## src/rtl/pipeline_hazard_controller_pkg.sv

```systemverilog
// Shared pipeline definitions: opcodes, instruction field positions, hazard FSM
// state and the source-register usage decode also used by the forwarding unit.
package pipeline_pkg;

    localparam logic [6:0] LOAD   = 7'b0000011;
    localparam logic [6:0] STORE  = 7'b0100011;
    localparam logic [6:0] OP     = 7'b0110011;
    localparam logic [6:0] BRANCH = 7'b1100011;
    localparam logic [6:0] LUI    = 7'b0110111;
    localparam logic [6:0] AUIPC  = 7'b0010111;
    localparam logic [6:0] JAL    = 7'b1101111;

    localparam int OPCODE_LSB = 0;
    localparam int OPCODE_MSB = 6;
    localparam int RD_LSB     = 7;
    localparam int RD_MSB     = 11;
    localparam int RS1_LSB    = 15;
    localparam int RS1_MSB    = 19;
    localparam int RS2_LSB    = 20;
    localparam int RS2_MSB    = 24;

    typedef enum logic [1:0] {
        ST_RUN      = 2'd0,
        ST_LU_STALL = 2'd1,
        ST_MDU_WAIT = 2'd2
    } hz_state_t;

    typedef struct packed {
        logic rs1;
        logic rs2;
    } src_use_t;

    // Which source register fields carry a real operand for this opcode.
    function automatic src_use_t decode_src_use(input logic [6:0] opcode);
        src_use_t u;
        u.rs1 = !(opcode == LUI || opcode == AUIPC || opcode == JAL);
        u.rs2 = (opcode == OP || opcode == STORE || opcode == BRANCH);
        return u;
    endfunction

endpackage

```

## src/rtl/pipeline_hazard_controller_if.sv

```systemverilog
// Bundle between the pipeline datapath and the hazard controller.
// The datapath drives instructions/status every cycle; the controller answers
// combinationally in the same cycle (no valid/ready handshake, always valid).
interface pipeline_hazard_controller_if #(
    parameter int CNT_W = 16
);
    import pipeline_pkg::*;

    logic [31:0]      instruction_in_decode;
    logic [31:0]      instruction_in_execution;
    logic             branch_taken_ex;
    logic             mdu_busy;
    logic             pc_write_enable;
    logic             if_id_write_enable;
    logic             if_id_flush;
    logic             id_ex_write_enable;
    logic             id_ex_bubble;
    logic             ex_mem_bubble;
    logic             mdu_timeout_error;
    logic [CNT_W-1:0] stall_cycles;
    logic [CNT_W-1:0] flush_events;
    hz_state_t        dbg_state;

    modport master (
        output instruction_in_decode, instruction_in_execution, branch_taken_ex, mdu_busy,
        input  pc_write_enable, if_id_write_enable, if_id_flush, id_ex_write_enable,
        input  id_ex_bubble, ex_mem_bubble, mdu_timeout_error, stall_cycles, flush_events,
        input  dbg_state
    );

    modport slave (
        input  instruction_in_decode, instruction_in_execution, branch_taken_ex, mdu_busy,
        output pc_write_enable, if_id_write_enable, if_id_flush, id_ex_write_enable,
        output id_ex_bubble, ex_mem_bubble, mdu_timeout_error, stall_cycles, flush_events,
        output dbg_state
    );

endinterface

```

## src/rtl/pipeline_hazard_controller_counter.sv

```systemverilog
// Up counter that sticks at all-ones instead of wrapping.
module saturating_counter #(
    parameter int WIDTH = 16
) (
    input  logic             clk,
    input  logic             rst,
    input  logic             clear_i,
    input  logic             inc_i,
    output logic [WIDTH-1:0] count_o
);

    logic [WIDTH-1:0] count_q;

    always_ff @(posedge clk or posedge rst) begin
        if (rst) begin
            count_q <= '0;
        end else if (clear_i) begin
            count_q <= '0;
        end else if (inc_i && (count_q != '1)) begin
            count_q <= count_q + WIDTH'(1);
        end
    end

    assign count_o = count_q;

endmodule

```

## src/rtl/pipeline_hazard_controller.sv

```systemverilog
// Load-use / multi-cycle-unit / taken-branch sequencing for the 5-stage pipeline.
// Control outputs are Mealy: decided from the current state and this cycle's inputs.
module pipeline_hazard_controller #(
    parameter int LU_STALL_CYCLES = 1,
    parameter int MDU_TIMEOUT     = 64,
    parameter int CNT_W           = 16
) (
    input  logic                         clk,
    input  logic                         reset,
    pipeline_hazard_controller_if.slave  bus
);
    import pipeline_pkg::*;

    localparam logic [2:0] LU_RELOAD = 3'(LU_STALL_CYCLES - 1);
    localparam logic [7:0] WD_LIMIT  = 8'(MDU_TIMEOUT);
    localparam bit         LU_MULTI  = (LU_STALL_CYCLES > 1);

    logic [6:0] opc_d;
    logic [6:0] opc_ex;
    logic [4:0] rd_ex;
    logic [4:0] rs1_d;
    logic [4:0] rs2_d;
    src_use_t   use_d;
    logic       lu_hit;
    logic       unused_instr_bits;

    assign opc_d  = bus.instruction_in_decode[OPCODE_MSB:OPCODE_LSB];
    assign rs1_d  = bus.instruction_in_decode[RS1_MSB:RS1_LSB];
    assign rs2_d  = bus.instruction_in_decode[RS2_MSB:RS2_LSB];
    assign opc_ex = bus.instruction_in_execution[OPCODE_MSB:OPCODE_LSB];
    assign rd_ex  = bus.instruction_in_execution[RD_MSB:RD_LSB];
    assign use_d  = decode_src_use(opc_d);

    assign unused_instr_bits = ^{bus.instruction_in_decode[31:25],
                                 bus.instruction_in_decode[14:7],
                                 bus.instruction_in_execution[31:12]};

    assign lu_hit = (opc_ex == LOAD) && (rd_ex != 5'd0) &&
                    ((use_d.rs1 && (rs1_d == rd_ex)) || (use_d.rs2 && (rs2_d == rd_ex)));

    hz_state_t  state_q, state_d;
    logic [2:0] lu_cnt_q, lu_cnt_d;
    logic [7:0] wd_q, wd_d;
    logic [7:0] wd_inc;
    logic       err_q, err_d;
    logic       ign_q, ign_d;

    // Once MDU_WAIT has ended (finished or not), the cycle is judged like RUN.
    logic run_like;
    logic mdu_req;
    logic do_flush;
    logic do_mdu;
    logic do_lu;

    assign wd_inc   = wd_q + 8'd1;
    assign run_like = (state_q == ST_RUN) || ((state_q == ST_MDU_WAIT) && !bus.mdu_busy);
    assign mdu_req  = (state_q == ST_RUN) ? (bus.mdu_busy && !ign_q)
                                          : ((state_q == ST_MDU_WAIT) && bus.mdu_busy);
    assign do_flush = run_like && bus.branch_taken_ex;
    assign do_mdu   = !do_flush && mdu_req;
    assign do_lu    = (state_q == ST_LU_STALL) ||
                      (run_like && !bus.branch_taken_ex && !do_mdu && lu_hit);

    always_ff @(posedge clk or posedge reset) begin
        if (reset) begin
            state_q  <= ST_RUN;
            lu_cnt_q <= '0;
            wd_q     <= '0;
            err_q    <= 1'b0;
            ign_q    <= 1'b0;
        end else begin
            state_q  <= state_d;
            lu_cnt_q <= lu_cnt_d;
            wd_q     <= wd_d;
            err_q    <= err_d;
            ign_q    <= ign_d;
        end
    end

    always_comb begin
        state_d  = state_q;
        lu_cnt_d = lu_cnt_q;
        wd_d     = wd_q;
        err_d    = err_q;
        ign_d    = ign_q;
        if (!bus.mdu_busy) begin
            ign_d = 1'b0;
        end
        case (state_q)
            ST_RUN: begin
                if (do_mdu) begin
                    state_d = ST_MDU_WAIT;
                    wd_d    = 8'd1;
                end else if (do_lu && LU_MULTI) begin
                    state_d  = ST_LU_STALL;
                    lu_cnt_d = LU_RELOAD;
                end
            end
            ST_LU_STALL: begin
                lu_cnt_d = lu_cnt_q - 3'd1;
                if (lu_cnt_q <= 3'd1) begin
                    state_d = ST_RUN;
                end
            end
            ST_MDU_WAIT: begin
                if (bus.mdu_busy) begin
                    wd_d = wd_inc;
                    // Watchdog expiry: give up on the unit and ignore busy until it drops.
                    if (wd_inc >= WD_LIMIT) begin
                        err_d   = 1'b1;
                        ign_d   = 1'b1;
                        wd_d    = '0;
                        state_d = ST_RUN;
                    end
                end else begin
                    wd_d    = '0;
                    state_d = ST_RUN;
                    if (do_lu && LU_MULTI) begin
                        state_d  = ST_LU_STALL;
                        lu_cnt_d = LU_RELOAD;
                    end
                end
            end
            default: state_d = ST_RUN;
        endcase
    end

    logic pc_we, if_id_we, if_id_fl, id_ex_we, id_ex_bub, ex_mem_bub;

    always_comb begin
        pc_we      = 1'b1;
        if_id_we   = 1'b1;
        if_id_fl   = 1'b0;
        id_ex_we   = 1'b1;
        id_ex_bub  = 1'b0;
        ex_mem_bub = 1'b0;
        if (reset) begin
            pc_we    = 1'b0;
            if_id_we = 1'b0;
            id_ex_we = 1'b0;
        end else if (do_flush) begin
            if_id_fl  = 1'b1;
            id_ex_bub = 1'b1;
        end else if (do_mdu) begin
            pc_we      = 1'b0;
            if_id_we   = 1'b0;
            id_ex_we   = 1'b0;
            ex_mem_bub = 1'b1;
        end else if (do_lu) begin
            pc_we     = 1'b0;
            if_id_we  = 1'b0;
            id_ex_bub = 1'b1;
        end
    end

    logic             stall_inc;
    logic             flush_inc;
    logic [CNT_W-1:0] stall_cnt;
    logic [CNT_W-1:0] flush_cnt;

    assign stall_inc = !reset && (do_mdu || do_lu);
    assign flush_inc = !reset && do_flush;

    saturating_counter #(.WIDTH(CNT_W)) u_stall_cnt (
        .clk     (clk),
        .rst     (reset),
        .clear_i (1'b0),
        .inc_i   (stall_inc),
        .count_o (stall_cnt)
    );

    saturating_counter #(.WIDTH(CNT_W)) u_flush_cnt (
        .clk     (clk),
        .rst     (reset),
        .clear_i (1'b0),
        .inc_i   (flush_inc),
        .count_o (flush_cnt)
    );

    assign bus.pc_write_enable    = pc_we;
    assign bus.if_id_write_enable = if_id_we;
    assign bus.if_id_flush        = if_id_fl;
    assign bus.id_ex_write_enable = id_ex_we;
    assign bus.id_ex_bubble       = id_ex_bub;
    assign bus.ex_mem_bubble      = ex_mem_bub;
    assign bus.mdu_timeout_error  = err_q;
    assign bus.stall_cycles       = stall_cnt;
    assign bus.flush_events       = flush_cnt;
    assign bus.dbg_state          = state_q;

endmodule

```

## src/flat_wrapper.sv

```systemverilog
// flat-port wrapper written by rule: the top's interface ports become plain ports
module pipeline_hazard_controller_flat import pipeline_pkg::*;
#(
    parameter int LU_STALL_CYCLES = 1,
    parameter int MDU_TIMEOUT     = 64,
    parameter int CNT_W           = 16
)
  (clk, reset, bus_instruction_in_decode, bus_instruction_in_execution, bus_branch_taken_ex, bus_mdu_busy, bus_pc_write_enable, bus_if_id_write_enable, bus_if_id_flush, bus_id_ex_write_enable, bus_id_ex_bubble, bus_ex_mem_bubble, bus_mdu_timeout_error, bus_stall_cycles, bus_flush_events, bus_dbg_state);
  pipeline_hazard_controller_if #(.CNT_W(CNT_W)) bus_i ();
  input  logic clk;
  input  logic reset;
  input wire logic [$bits(bus_i.instruction_in_decode)-1:0] bus_instruction_in_decode;
  input wire logic [$bits(bus_i.instruction_in_execution)-1:0] bus_instruction_in_execution;
  input wire logic [$bits(bus_i.branch_taken_ex)-1:0] bus_branch_taken_ex;
  input wire logic [$bits(bus_i.mdu_busy)-1:0] bus_mdu_busy;
  output wire logic [$bits(bus_i.pc_write_enable)-1:0] bus_pc_write_enable;
  output wire logic [$bits(bus_i.if_id_write_enable)-1:0] bus_if_id_write_enable;
  output wire logic [$bits(bus_i.if_id_flush)-1:0] bus_if_id_flush;
  output wire logic [$bits(bus_i.id_ex_write_enable)-1:0] bus_id_ex_write_enable;
  output wire logic [$bits(bus_i.id_ex_bubble)-1:0] bus_id_ex_bubble;
  output wire logic [$bits(bus_i.ex_mem_bubble)-1:0] bus_ex_mem_bubble;
  output wire logic [$bits(bus_i.mdu_timeout_error)-1:0] bus_mdu_timeout_error;
  output wire logic [$bits(bus_i.stall_cycles)-1:0] bus_stall_cycles;
  output wire logic [$bits(bus_i.flush_events)-1:0] bus_flush_events;
  output wire logic [$bits(bus_i.dbg_state)-1:0] bus_dbg_state;
  assign bus_i.instruction_in_decode = bus_instruction_in_decode;
  assign bus_i.instruction_in_execution = bus_instruction_in_execution;
  assign bus_i.branch_taken_ex = bus_branch_taken_ex;
  assign bus_i.mdu_busy = bus_mdu_busy;
  assign bus_pc_write_enable = bus_i.pc_write_enable;
  assign bus_if_id_write_enable = bus_i.if_id_write_enable;
  assign bus_if_id_flush = bus_i.if_id_flush;
  assign bus_id_ex_write_enable = bus_i.id_ex_write_enable;
  assign bus_id_ex_bubble = bus_i.id_ex_bubble;
  assign bus_ex_mem_bubble = bus_i.ex_mem_bubble;
  assign bus_mdu_timeout_error = bus_i.mdu_timeout_error;
  assign bus_stall_cycles = bus_i.stall_cycles;
  assign bus_flush_events = bus_i.flush_events;
  assign bus_dbg_state = bus_i.dbg_state;
  pipeline_hazard_controller #(.LU_STALL_CYCLES(LU_STALL_CYCLES), .MDU_TIMEOUT(MDU_TIMEOUT), .CNT_W(CNT_W)) u_core (.clk(clk), .reset(reset), .bus(bus_i));
endmodule
```

## config.mk

```make
export PLATFORM = asap7
export DESIGN_NAME = pipeline_hazard_controller_flat
export DESIGN_NICKNAME = d
export VERILOG_FILES = /design/src/rtl/pipeline_hazard_controller_pkg.sv /design/src/rtl/pipeline_hazard_controller_if.sv /design/src/rtl/pipeline_hazard_controller_counter.sv /design/src/rtl/pipeline_hazard_controller.sv /design/src/flat_wrapper.sv
export SDC_FILE = /design/constraint.sdc
export NUM_CORES = 1
export LEC_CHECK = 0
export ABC_AREA = 1
export BUFFER_PORTS_ARGS = -buffer_cell BUFx4_ASAP7_75t_R
export CORE_MARGIN = 1.2
export CORE_UTILIZATION = 54
export CORNER = TC
export CTS_CLUSTER_SIZE = 14
export DETAILED_ROUTE_END_ITERATION = 10
export GPL_TIMING_DRIVEN = 0
export PLACE_DENSITY = 0.82
export REMOVE_ABC_BUFFERS = 1
export SLEW_MARGIN = 0
export SYNTH_ARGS = -nofsm -noshare
export SYNTH_HDL_FRONTEND = slang
export SYNTH_HIERARCHICAL = 1
export SYNTH_MINIMUM_KEEP_SIZE = 0
export SYNTH_SLANG_ARGS = --single-unit
export TNS_END_PERCENT = 20
```

## constraint.sdc

```tcl
# times in ps, capacitances in fF
create_clock -name clk -period 400 [get_ports clk]
set_input_delay 0 -clock clk [delete_from_list [all_inputs] [get_ports clk]]
set_output_delay 0 -clock clk [all_outputs]
set_load 2 [all_outputs]
```

# Word level (Yosys, flattened, before mapping)
# Index checks and enable logic that the tools add are counted.
[op_classes]
n_addsub = 4
n_lt_le_gt_ge = 2
n_eq_ne = 16
mux = 30
reduce_logical = 37
[ops]
columns = ["op", "count"]
rows = [
  ["16-bit by 1-bit adder with 16-bit output, second input constant", 2],
  ["16-bit inequality test, second input constant", 2],
  ["8-bit 2-to-1 mux", 3],
  ["7-bit by 6-bit == test with 1-bit output, second input constant", 3],
  ["1-bit 2-to-1 mux", 21],
  ["1-bit logical AND", 16],
  ["8-bit case mux with 2 select lines", 1],
  ["7-bit == test, second input constant", 2],
  ["5-bit == test", 2],
  ["8-bit by 1-bit adder with 8-bit output, second input constant", 1],
  ["8-bit by 7-bit >= comparator with 1-bit output, second input constant", 1],
  ["1-bit logical OR", 8],
  ["2-bit 2-to-1 mux", 4],
  ["7-bit by 2-bit == test with 1-bit output, second input constant", 1],
  ["7-bit by 5-bit == test with 1-bit output, second input constant", 1],
  ["1-bit logical NOT", 7],
  ["2-bit case mux with 3 select lines", 1],
  ["3-bit AND reduction", 2],
  ["5-bit nonzero test", 1],
  ["3-bit by 1-bit less-or-equal comparator with 1-bit output, second input constant", 1],
  ["3-bit inequality test, second input constant", 1],
  ["3-bit by 1-bit subtractor with 3-bit output, second input constant", 1],
  ["2-bit by 1-bit == test with 1-bit output, second input constant", 1],
  ["2-bit == test, second input constant", 1],
  ["5 further kinds", 5],
]
[word_totals]
register_bits = 47
output_inout_bits = 41
elab_cells = 96

# Logic depth before layout (Yosys ltp)
# Gate-level depths: netlist of the first run.
[depth]
word_depth = 14
mapped_depth = 13

# Hierarchy
# Netlist of the first run, hierarchy kept.
[modules_own_cells]
columns = ["mod", "instances", "cells_each", "area_each_um2", "seq_area_each_um2"]
rows = [
  ["saturating_counter", 2, 145, 18.225, 6.065],
  ["pipeline_hazard_controller", 1, 119, 13.778, 3.412],
]

# Worst setup path before layout of the first run
# No wires, ideal clock.
[synth_timing]
path_kind = "flip-flop to flip-flop"
startpoint = "register u_core.state_q[1] (netlist: u_core/bus.dbg_state[1])"
endpoint = "register u_core.u_stall_cnt.count_q[6] (netlist: u_core/u_stall_cnt/count_o[6])"
setup_time_ps = 24.6
arrival_ps = 319.2
setup_slack_ps = 56.1
path_stages_with_launch = 12
n_path_buf = 1
synth_period_minus_slack_ps = 343.9
cell_sequence = "DFFASRHQNx1 > INVx4 > OAI21x1 > INVx5 > NOR3x1 > OAI21x1 > AOI21x1 > INVx1 > AOI21x1 > BUFx6f > NOR3x1 > AOI21x1"
[synth_via]
elab_chain_len = 13
elab_cells_between_ends = 18
[synth_rtl]
columns = ["item", "line_no", "source"]
rows = [
  ["start: declaration", "pipeline_hazard_controller.sv:41", "hz_state_t state_q, state_d;"],
  ["start signal: assignment", "pipeline_hazard_controller.sv:72", "state_q <= state_d;"],
  ["2-bit == test", "pipeline_hazard_controller.sv:56, pipeline_hazard_controller.sv:58", ""],
  ["1-bit logical AND", "pipeline_hazard_controller.sv:56", "assign run_like = (state_q == ST_RUN) || ((state_q == ST_MDU_WAIT) && !bus.mdu_busy);"],
  ["1-bit logical OR", "pipeline_hazard_controller.sv:56", ""],
  ["1-bit logical AND", "pipeline_hazard_controller.sv:59", "assign do_flush = run_like && bus.branch_taken_ex;"],
  ["1-bit logical NOT", "pipeline_hazard_controller.sv:60", "assign do_mdu = !do_flush && mdu_req;"],
  ["1-bit logical AND", "pipeline_hazard_controller.sv:60", ""],
  ["1-bit logical NOT", "pipeline_hazard_controller.sv:62", "(run_like && !bus.branch_taken_ex && !do_mdu && lu_hit);"],
  ["1-bit logical AND (2 in series)", "pipeline_hazard_controller.sv:62", ""],
  ["1-bit logical OR", "pipeline_hazard_controller.sv:61", "assign do_lu = (state_q == ST_LU_STALL) ||"],
  ["1-bit logical OR *", "pipeline_hazard_controller.sv:161", "assign stall_inc = !reset && (do_mdu || do_lu);"],
  ["1-bit logical AND *", "pipeline_hazard_controller.sv:161", ""],
  ["via u_core.stall_inc", "pipeline_hazard_controller.sv:156", "logic stall_inc;"],
  ["1-bit logical AND *", "pipeline_hazard_controller_counter.sv:19", "end else if (inc_i && (count_q != '1)) begin"],
  ["end signal: assignment", "pipeline_hazard_controller_counter.sv:20", "count_q <= count_q + WIDTH'(1);"],
  ["end: declaration", "pipeline_hazard_controller_counter.sv:12", "logic [WIDTH-1:0] count_q;"],
]
# Mark *: on every way through the listed nets, which the timed path passes. The rest lies on a longest branch.
# A chain may end at the register's enable or synchronous reset.

# Worst setup path in the final report of the first run
[layout_timing]
startpoint = "register u_core.state_q[1] (netlist: u_core/bus.dbg_state[1])"
endpoint = "register u_core.u_stall_cnt.count_q[8] (netlist: u_core/u_stall_cnt/count_o[8])"
# Same word-level chain as after synthesis.

==> results of run 1 <==
## repair_timing
item | in CTS | in global routing
setup buffers | 5 | 5
endpoints found under the setup margin | 21 | 9
endpoints found under the hold margin | 46 | 0
resized for setup | 2 | 0
hold buffers | 5 | 0
## layout by cell type, fill, tap and decap left out, types with 13 or more instances in the layout
cell,count
XOR2x2,13
NAND2x1,68
DFFASRHQNx1,41
NOR2x1,65
NOR3x1,14
OAI21x1,15
INVx1,68
TIEHIx1,41
AOI21x1,37
BUFx4,72
## metrics by stage
step                      utilization  worst slack, ps  cell area, um^2  setup TNS (ps)  total power, mW
after floorplan                     -             16.2             51.0               0            0.195
after detailed placement        0.669            -21.8             60.4            -193            0.229
after global placement          0.669            -18.1             60.4            -157            0.227
final                           0.692             37.2             62.5               0            0.296
after CTS                       0.686            0.756             62.0               0            0.296
after global routing            0.692             24.9             62.5               0            0.307
## Yosys cell counts, types with 3 or more instances
library cell,instances
AND3x1,7
AOI21x1,37
OAI22x1,3
AND2x2,7
DFFASRHQNx1,41
OAI21x1,15
INVx1,69
NOR2x2,8
NAND2x1,68
AO21x1,11
TIEHIx1,3
BUFx2,7
OA21x2,4
OR3x1,6
NOR2x1,65
NAND2x2,6
XOR2x2,13
NOR3x1,14
NAND3x1,5
## flip-flops by register name, indices dropped and copies added (netlist names)
name	cells
u_core/bus.mdu_timeout_error	1
u_core/u_stall_cnt/count_o	16
u_core/u_flush_cnt/count_o	16
u_core/wd_q	6
u_core/ign_q	1
u_core/bus.dbg_state	1
## power by group
part / internal [mW] / switching, mW / leakage [nW] / total [mW]
clock: 0.0234 / 0.0424 / 0.759 / 0.0658
combinational: 0.0536 / 0.0627 / 37.3 / 0.116
sequential: 0.0966 / 0.0170 / 6.46 / 0.114
## logic make-up after synthesis
kind of cell,after synthesis
simple gates,189
buf+inv,84
compound gates,76
flops,41
xor+xnor,15
other cells,4
## layout make-up
cell class / instances / share of cell area
sequential: 41 / 0.249
tie: 44 / 0.0308
multi-input combinational: 280 / 0.483
tap: 70 / 0.0327
timing repair buffer: 87 / 0.139
clock buffer: 6 / 0.00863
clock inverter: 2 / 0.00257
inverter: 73 / 0.0541
## worst max-delay path: cells and delay by family, from the launching register on
family	cells	cell delay [ps]
AO/OA/AOI/OAI	4	103
AND/OR/NAND/NOR	3	38
buffers and inverters	5	111
flip-flops	1	89
## how the worst min path moves through the flow
| stage | endpoint | from | cells past startpoint |
|---|---|---|---|
| final | u_core/bus.dbg_state[1] | reset | 4 |
| after global placement | u_core/ign_q | bus_mdu_busy | 3 |
| after CTS | u_core/bus.dbg_state[1] | reset | 4 |
| after detailed placement | u_core/ign_q | bus_mdu_busy | 3 |
| after global routing | u_core/bus.dbg_state[1] | reset | 4 |
| after floorplan | u_core/bus.dbg_state[1] | reset | 1 |
## routing by layer
metal / up-vias / routed length (um)
M2: 1937 / 337
M4: 34 / 104
M7: - / 0
M5: 0 / 30
M3: 197 / 452
M6: 0 / 0
M1: 1457 / -
==> key figures, run 1 <==
Cells and area
  – Area growth syn-to-layout: 24.4%
  – Seq. cell area: 15.5 um^2
  – Layout cell share with drive strength beyond 1: 0.272
  – Nets: 600
  – Multi-input gate area: 30.2 um^2
  – Diodes inserted: 0
  – Fillcell total: 487
  – Non-Filler Instances: 603

Place
  – Global placement routability congestion: 0.540
  – DP Cell Count: 580
  – I/O Buffers: 72
  – Dpl hpwl: 756 um

Global route
  – M4 Track Usage GR: 0.0365
  – M2 GRT Util: 0.169
  – GRT Total Usage: 0.0805
  – Gr ovfl total: 0
  – Number of global-route vias before repair: 3572
  – First-pass GRT wire length: 1590 um
  – M3 Use GR: 0.165
  – Peak-usage layer in the global routing report: M2
  – Largest net degree at the start of global routing: 24

Route
  – Detailed Route WL: 924 um
  – Post-route ant nets: 0
  – Via-to-Cell Ratio: 6.01
  – DRC viols: 0
  – DRT iter0 DRCs: 42
  – First-pass DRT Iterations: 4
  – Via Count: 3625
  – Avg WL per Cell: 1.53 um

Worst hold path
  – Min-delay worst type: input pin to async pin

Floorplanning
  – Die area: 145 um^2
  – Initial Utilization: 0.556
  – IO Pins: 109
  – Die extent in y: 12.0 um
  – Core box area: 90.3 um^2
  – Rows: 35
  – Die Span X: 12.0 um

Yosys
  – Synth top area share: 0.309
  – Mapped Area: 50.2 um^2
  – Yosys warns: 35
  – XOR/XNOR share of the synthesized area: 0.0479
  – Adder-cell area share of the yosys netlist: 0
  – Largest area contributor in the netlist: DFFASRHQNx1
  – Synthesized area per cell: 0.123 um^2
  – Top post-synthesis cells by area: DFFASRHQNx1 31%, NAND2x1 12%, NOR2x1 11%, AOI21x1 8.6%, INVx1 6.0%
  – Count of cell types in the netlist: 31
  – Top FF cell, synth: DFFASRHQNx1
  – Register area share after synthesis: 0.309
  – Simple-gate area share of the yosys netlist: 0.374
  – Post-synth ARST share: 1.00
  – Mapped Cells: 409
  – Main combinational cell family by area after synthesis: simple AND/OR/NAND/NOR gates
  – Seq cells post-synth: 41
  – Post-synthesis compound-gate area fraction: 0.179

Critical path
  – Req. time, crit path: 438 ps
  – Crit-path max FO: 4
  – Slowest CP cell: DFFASRHQNx1
  – RR Startpoint: u_core/bus.dbg_state[1]
  – Worst R2R End: u_core/u_stall_cnt/count_o[8]
  – Worst r2r path cells: 12
  – Flop2flop setup slack: 37 ps
  – CP arrival: 401 ps
  – Critical Path Start Type: flop
  – CP endpoint: u_core/u_stall_cnt/count_o[8]
  – Crit. End Element: flop
  – CP startpoint: u_core/bus.dbg_state[1]
  – Max incr delay on CP: 89 ps
  – Critical path class: flop to flop
  – Cells along the critical path: INVx4, OAI21x1, INVx5, NOR3x1, OAI21x1, AOI21x1, INVx1, AOI21x1, BUFx3, BUFx6f, NAND3x1, NAND2x1

STA
  – Final hold slack: 2.54 ps
  – Fmax: 2760 MHz
  – Tmin final: 363 ps
  – RSZ-0062 raised after global routing: no
  – Max_slew headroom: 0.549
  – Hold Violations, Final: 0
  – Worst Tran Pin Value: 144 ps
  – Max-slew violation count: 0
  – Final setup viols: 0
  – Final period utilization: 0.907
  – Clock Skews: 6.27 ps

Power and ir drop
  – VDD IR-drop max: 1970 uV
  – Power per cell area: 4730 mW/mm^2
  – Leakage Power: 44.6 nW

Clock network
  – Clk root buf: BUFx2
  – Clock Sink Count: 41
  – CTS tree: built
  – CTS Buffer Depth: 2
  – Clock Latency Late Sink: 56 ps
  – H-tree level count: 2
  – Clock-pin slew on the worst setup and hold paths: 40 ps
  – CTS buffer count: 5

Flow run
  – Max Cap Viol: 0

Outcome
  – Status: completed
Power figures use the tool's default switching activity.
==> run 2, diff against run 1 <==
Settings changed: ABC_AREA 1 to not set, CORE_UTILIZATION 54 to 51.
==> run 2 against run 1 <==
Clock skew down 0.80 ps. Total power down 33%. Clock power down 8.7%. Critical path depth down 2.
==> key figures, run 2 <==
Yosys
  – Largest area contributor in the netlist: DFFASRHQNx1
  – XOR/XNOR share of the synthesized area: 0.0756
  – Mapped Cells: 271
  – Post-synth ARST share: 1.00
  – Post-synthesis compound-gate area fraction: 0.190
  – Main combinational cell family by area after synthesis: simple AND/OR/NAND/NOR gates
  – Top post-synthesis cells by area: DFFASRHQNx1 43%, XNOR2x2 6.2%, INVx1 6.0%, OAI21x1 5.1%, AO21x1 4.6%
  – Count of cell types in the netlist: 32
  – Simple-gate area share of the yosys netlist: 0.227
  – Count leader, synth: INVx1
  – Top FF cell, synth: DFFASRHQNx1
  – Seq cells post-synth: 41
  – Synth top cells by count: 50 x INVx1, 41 x DFFASRHQNx1, 19 x AO21x1
  – Synthesized area per cell: 0.135 um^2
  – Mapped Area: 36.5 um^2
  – Adder-cell area share of the yosys netlist: 0
  – Yosys warns: 35
  – Register area share after synthesis: 0.426
  – Synth top area share: 0.426

STA
  – Final setup viols: 0
  – Final hold slack: 2.18 ps
  – Max_slew headroom: 0.577
  – RSZ-0062 raised after global routing: no
  – Tmin final: 378 ps
  – Fmax: 2650 MHz
  – Worst Tran Pin Value: 135 ps
  – Max-slew violation count: 0
  – Fin Setup TNS: 0 ps
  – Fin worst setup slack: 22.1 ps
  – Clock Skews: 5.47 ps
  – Hold Violations, Final: 0
  – Final period utilization: 0.945

Power and ir drop
  – Net Switching: 68.7 uW
  – Power per cell area: 4110 mW/mm^2
  – Reg power frac: 0.428
  – Tot Pwr: 197 uW
  – Power Internal: 128 uW
  – Leakage Power: 39.1 nW
  – Clock power frac: 0.305
  – Logic pwr share: 0.267
  – VDD IR-drop max: 1460 uV
  – Switching part of the total: 0.348

Cells and area
  – Area growth syn-to-layout: 31.5%
  – Commonest non-fill, non-tap cell in the layout: BUFx4
  – Diodes inserted: 0
  – Post-layout util: 0.707
  – Layout cell share with drive strength beyond 1: 0.362
  – Most frequent cells in the layout: 72 x BUFx4, 50 x INVx1, 41 x DFFASRHQNx1, 41 x TIEHIx1, 19 x AO21x1
  – Seq. cell area: 15.5 um^2
  – Fillcell total: 359
  – Nets: 461
  – Multi-input gate area: 18.0 um^2

Clock network
  – H-tree level count: 2
  – Post_cts resized: 0
  – Clock Sink Count: 41
  – CTS Buffer Depth: 2
  – Clock-pin slew on the worst setup and hold paths: 35 ps
  – CTS buffer count: 5
  – CTS tree: built
  – Post CTS Setup Buffer Count: 0
  – Clk root buf: BUFx2
  – Clock Latency Late Sink: 53 ps

Route
  – DRC viols: 0
  – Post-route ant nets: 0
  – DRT iter0 DRCs: 74
  – Avg WL per Cell: 1.59 um
  – Via Count: 2810
  – Detailed Route WL: 719 um
  – First-pass DRT Iterations: 2
  – Via-to-Cell Ratio: 6.22

Global route
  – GRT Total Usage: 0.0764
  – Largest net degree at the start of global routing: 17
  – Peak-usage layer in the global routing report: M2
  – M2 GRT Util: 0.158
  – M3 Use GR: 0.152
  – Number of global-route vias before repair: 2621
  – First-pass GRT wire length: 1230 um
  – M4 Track Usage GR: 0.0432
  – Gr ovfl total: 0

Critical path
  – Crit-path max FO: 8
  – Critical path class: flop to flop
  – Worst r2r path cells: 10
  – Req. time, crit path: 436 ps
  – Critical Path Start Type: flop
  – Crit. End Element: flop
  – CP arrival: 414 ps

Place
  – Pre-CTS WS: 31.8 ps
  – Dpl hpwl: 593 um
  – I/O Buffers: 72
  – Global placement routability congestion: 0.561

Floorplanning
  – Rows: 30
  – Die Span X: 10.9 um
  – Die extent in y: 10.9 um
  – IO Pins: 109
  – Die area: 118 um^2
  – Core box area: 67.8 um^2
  – Initial Utilization: 0.538

Worst hold path
  – Min-delay worst type: input pin to async pin

Flow run
  – Max Cap Viol: 0

Outcome
  – Status: completed
-- run 2: cell families (layout without fill, tap and decap cells) --
family,Yosys count,in the layout
other,4,48
and+or+nand+nor,88,88
buffers and inverters,58,135
AOI/OAI and AO/OA,63,63
DFF,41,41
xor gates and xnor gates,17,17
-- run 2: final cells by class --
type | instances | area share
clock buffer | 6 | 0.0119
inverter | 52 | 0.0481
multi-input combinational | 168 | 0.375
sequential | 41 | 0.324
tap | 60 | 0.0365
tie | 48 | 0.0438
timing repair buffer | 77 | 0.161
-- run 2: power groups by stage --
stage               clock network, mW  logic, mW  registers [mW]
floorplan                           0     0.0342          0.0858
global placement                    0     0.0509          0.0867
detailed placement                  0     0.0514          0.0867
CTS                            0.0598     0.0522          0.0841
global route                   0.0643     0.0554          0.0845
finish                         0.0601     0.0527          0.0843
-- run 2: critical path: stages, from the launching register on --
cell         delay (ps)
DFFASRHQNx1          71
INVx1                19
AO21x1               26
AND4x1               29
AO32x1               36
OA21x2               32
INVx1                19
OR3x1                31
AO21x1               45
OAI21x1              20
AND3x2               29
-- run 2: per-layer routing --
layer  routed length [um]  share of wire  vias up
M1                      -              -     1099
M2                    246           0.34     1478
M3                    358           0.50      202
M4                     94           0.13       31
M5                     20          0.028        0
M6                      0              0        0
M7                      0              0        -
-- run 2: final timing paths --
check	start	endpoint	slack, ps
worst max-delay path	u_core/ign_q	u_core/u_stall_cnt/count_o[11]	22
worst min-delay path	reset	u_core/u_stall_cnt/count_o[12]	2
worst max register to register	u_core/ign_q	u_core/u_stall_cnt/count_o[11]	22
worst min register to register	u_core/bus.mdu_timeout_error	u_core/bus.mdu_timeout_error	55
max in group asynchronous	reset	u_core/wd_q[3]	362
min in group clk	bus_mdu_busy	u_core/ign_q	10
-- run 2: metrics by stage --
step           cell area, um^2  instances
6_report                  47.9        452
2_1_floorplan             37.9        309
3_3_place_gp              47.0        441
3_5_place_dp              47.0        441
5_1_grt                   47.9        452
4_1_cts                   47.9        451
-- run 2: timing repair --
item	4_1_cts	5_1_grt
hold endpoints to repair	45	1
endpoints found under the setup margin	0	0
hold buffers	4	1
==> run 3, diff against run 2 <==
Settings changed: CORE_MARGIN 1.2 to 2.5, CORE_UTILIZATION 51 to 50, SYNTH_HIERARCHICAL 1 to not set, SYNTH_MINIMUM_KEEP_SIZE 0 to not set.
==> run 3 against run 2 <==
Setup slack got worse by 10 ps. Count of clock-buffer cells in the layout is 2 higher. Cell count down 7.7%. Clock skew fell by 0.50 ps. Utilization decreased by 1.2 points. First-iteration DRC count decreased by 54%. Critical path type unchanged.
==> key figures, run 3 <==
Outcome
  – Status: completed

Yosys
  – Synthesized area per cell: 0.147 um^2
  – Top FF cell, synth: DFFASRHQNx1
  – Count leader, synth: INVx1
  – Mapped Area: 34.5 um^2
  – Top post-synthesis cells by area: DFFASRHQNx1 45%, XNOR2x2 9.3%, INVx1 5.6%, OR3x1 5.3%, XNOR2x1 4.1%
  – Register area share after synthesis: 0.450
  – Synth top area share: 0.450
  – Seq cells post-synth: 41
  – Synth top cells by count: 44 x INVx1, 41 x DFFASRHQNx1, 21 x OR3x1
  – Count of cell types in the netlist: 32
  – Yosys warns: 1
  – Mapped Cells: 235
  – Largest area contributor in the netlist: DFFASRHQNx1
  – Post-synth ARST share: 1.00

STA
  – Hold Violations, Final: 0
  – Final period utilization: 0.970
  – Final setup viols: 0
  – Tmin final: 388 ps
  – Fin Setup TNS: 0 ps
  – Max_slew headroom: 0.537
  – Fmax: 2580 MHz
  – Fin worst setup slack: 11.9 ps
  – Worst Tran Pin Value: 148 ps
  – Final hold slack: 1.94 ps
  – Max-slew violation count: 0
  – Clock Skews: 4.97 ps
  – RSZ-0062 raised after global routing: no

Cells and area
  – Non-Filler Instances: 417
  – Diodes inserted: 0
  – Commonest non-fill, non-tap cell in the layout: BUFx4
  – Most frequent cells in the layout: 72 x BUFx4, 43 x INVx1, 41 x DFFASRHQNx1, 41 x TIEHIx1, 21 x OR3x1
  – Nets: 424
  – Area growth syn-to-layout: 34.7%
  – Post-layout util: 0.695
  – Layout cell share with drive strength beyond 1: 0.412

Route
  – WL M2: 231 um
  – Via Count: 2469
  – DR WL M3: 348 um
  – Post-route ant nets: 0
  – Avg WL per Cell: 1.79 um
  – DRT iter0 DRCs: 34
  – Routed wl M4: 128 um
  – DRC viols: 0
  – Detailed Route WL: 745 um
  – Highest metal used: M5
  – First-pass DRT Iterations: 2
  – Via-to-Cell Ratio: 5.92

Floorplanning
  – Rows: 30
  – Die Span X: 13.3 um
  – Initial Utilization: 0.516
  – Die area: 177 um^2
  – IO Pins: 109
  – Core box area: 66.9 um^2
  – Die extent in y: 13.3 um

Place
  – Dpl hpwl: 641 um
  – Global placement routability congestion: 0.543
  – DP Cell Count: 402
  – I/O Buffers: 72
  – Pre-CTS WS: 3.28 ps

Clock network
  – CTS Buffer Depth: 2
  – CTS buffer count: 5
  – Clock Sink Count: 41
  – Clock-pin slew on the worst setup and hold paths: 35 ps
  – Clock Latency Late Sink: 54 ps
  – H-tree level count: 2
  – Clk root buf: BUFx2
  – CTS tree: built

Power and ir drop
  – Leakage Power: 38.2 nW
  – Power per cell area: 6970 mW/mm^2
  – VDD IR-drop max: 2060 uV

Critical path
  – Crit. End Element: flop
  – Max incr delay on CP: 75 ps
  – Cells along the critical path: OR5x2, OR3x2, OR4x2, OR3x2, NOR2x2, OR4x2, XNOR2x1
  – Critical path class: flop to flop
  – Critical Path Start Type: flop
  – CP startpoint: u_core.u_stall_cnt.count_o[1]
  – CP arrival: 424 ps
  – Req. time, crit path: 436 ps
  – Crit-path max FO: 13
  – Slowest CP cell: DFFASRHQNx1
  – RR Startpoint: u_core.u_stall_cnt.count_o[1]

Worst hold path
  – Min-delay worst type: input pin to flop
  – Hold Path Origin: bus_branch_taken_ex

Global route
  – First-pass GRT wire length: 1190 um
  – GRT Total Usage: 0.0514
  – Number of global-route vias before repair: 2404
  – Gr ovfl total: 0
  – Largest net degree at the start of global routing: 31

Flow run
  – Max Cap Viol: 0
-- run 3: changes by cell type in the layout (fill, tap and decap cells not counted), sizes merged, moves of 5 or more --
| cell | change |
|---|---|
| AO21 | -13 |
| OR3 | +6 |
| XNOR2 | +12 |
| OAI21 | -6 |
| AND3 | -13 |
| XOR2 | +5 |
| AND4 | -6 |
| INV | -8 |
| BUF | +5 |
| TIELO | -6 |
| OR2 | -5 |
| OR4 | +11 |
| OA211 | -12 |
-- run 3: path summary, 6_finish.rpt --
kind                       slack, ps                             to  cells after the start
setup / recovery                  12  u_core.u_stall_cnt.count_o[4]                      7
hold / removal                     2        u_core.bus.dbg_state[1]                      4
setup reg to reg                  12  u_core.u_stall_cnt.count_o[4]                      7
hold reg to reg                   55   u_core.bus.mdu_timeout_error                      1
max in group asynchronous        357  u_core.u_stall_cnt.count_o[2]                      5
min in group asynchronous         10  u_core.u_flush_cnt.count_o[5]                      5
-- run 3: cells by family (layout without fill, tap and decap cells) --
logic type             Yosys count  count (layout)  synth area share
AND/OR/NAND/NOR                 82              82             0.234
buffers and inverters           50             132            0.0722
flip-flops                      41              41             0.450
XOR/XNOR                        34              34             0.161
AO/OA/AOI/OAI                   26              26            0.0802
other                            2              42           0.00253
-- run 3: per-stage QoR --
stage                     total power [mW]  instance area [um^2]
after floorplan                      0.202                  35.7
after global placement               0.249                  44.8
after detailed placement             0.252                  45.2
after CTS                            0.326                  46.5
after global routing                 0.336                  46.5
final                                0.324                  46.5
-- run 3: repair_timing --
action / in CTS / in global routing
setup buffers: 1 / 0
endpoints found under the hold margin: 39 / 0
endpoints found under the setup margin: 3 / 0
hold buffers: 6 / 0
gates resized for setup: 0 / 0
-- run 3: power breakdown --
group | leakage [nW] | total [mW] | switching [mW] | internal [mW]
Combinational | 30.4 | 0.118 | 0.0523 | 0.0655
Clock | 1.02 | 0.0744 | 0.0384 | 0.0360
Sequential | 6.74 | 0.132 | 0.0188 | 0.113
-- run 3: area by class of cell --
type                       count  area, um^2
fill                         367        20.4
multi-input combinational    142        16.4
sequential                    41        15.5
timing repair buffer          80        8.19
inverter                      44        1.94
tie                           42        1.84
tap                           60        1.75
clock buffer                   8       0.846
-- run 3: critical path, delay by kind of cell (launching register included) --
family | cells | cell delay, ps
xor+xnor | 1 | 22
flops | 1 | 75
simple gates | 6 | 270
-- run 3: routing by layer --
metal	global-route usage	vias up
M1	-	956
M2	0.0921	1341
M3	0.0976	138
M4	0.0444	34
M5	0.0197	0
M6	0	0
M7	0	-
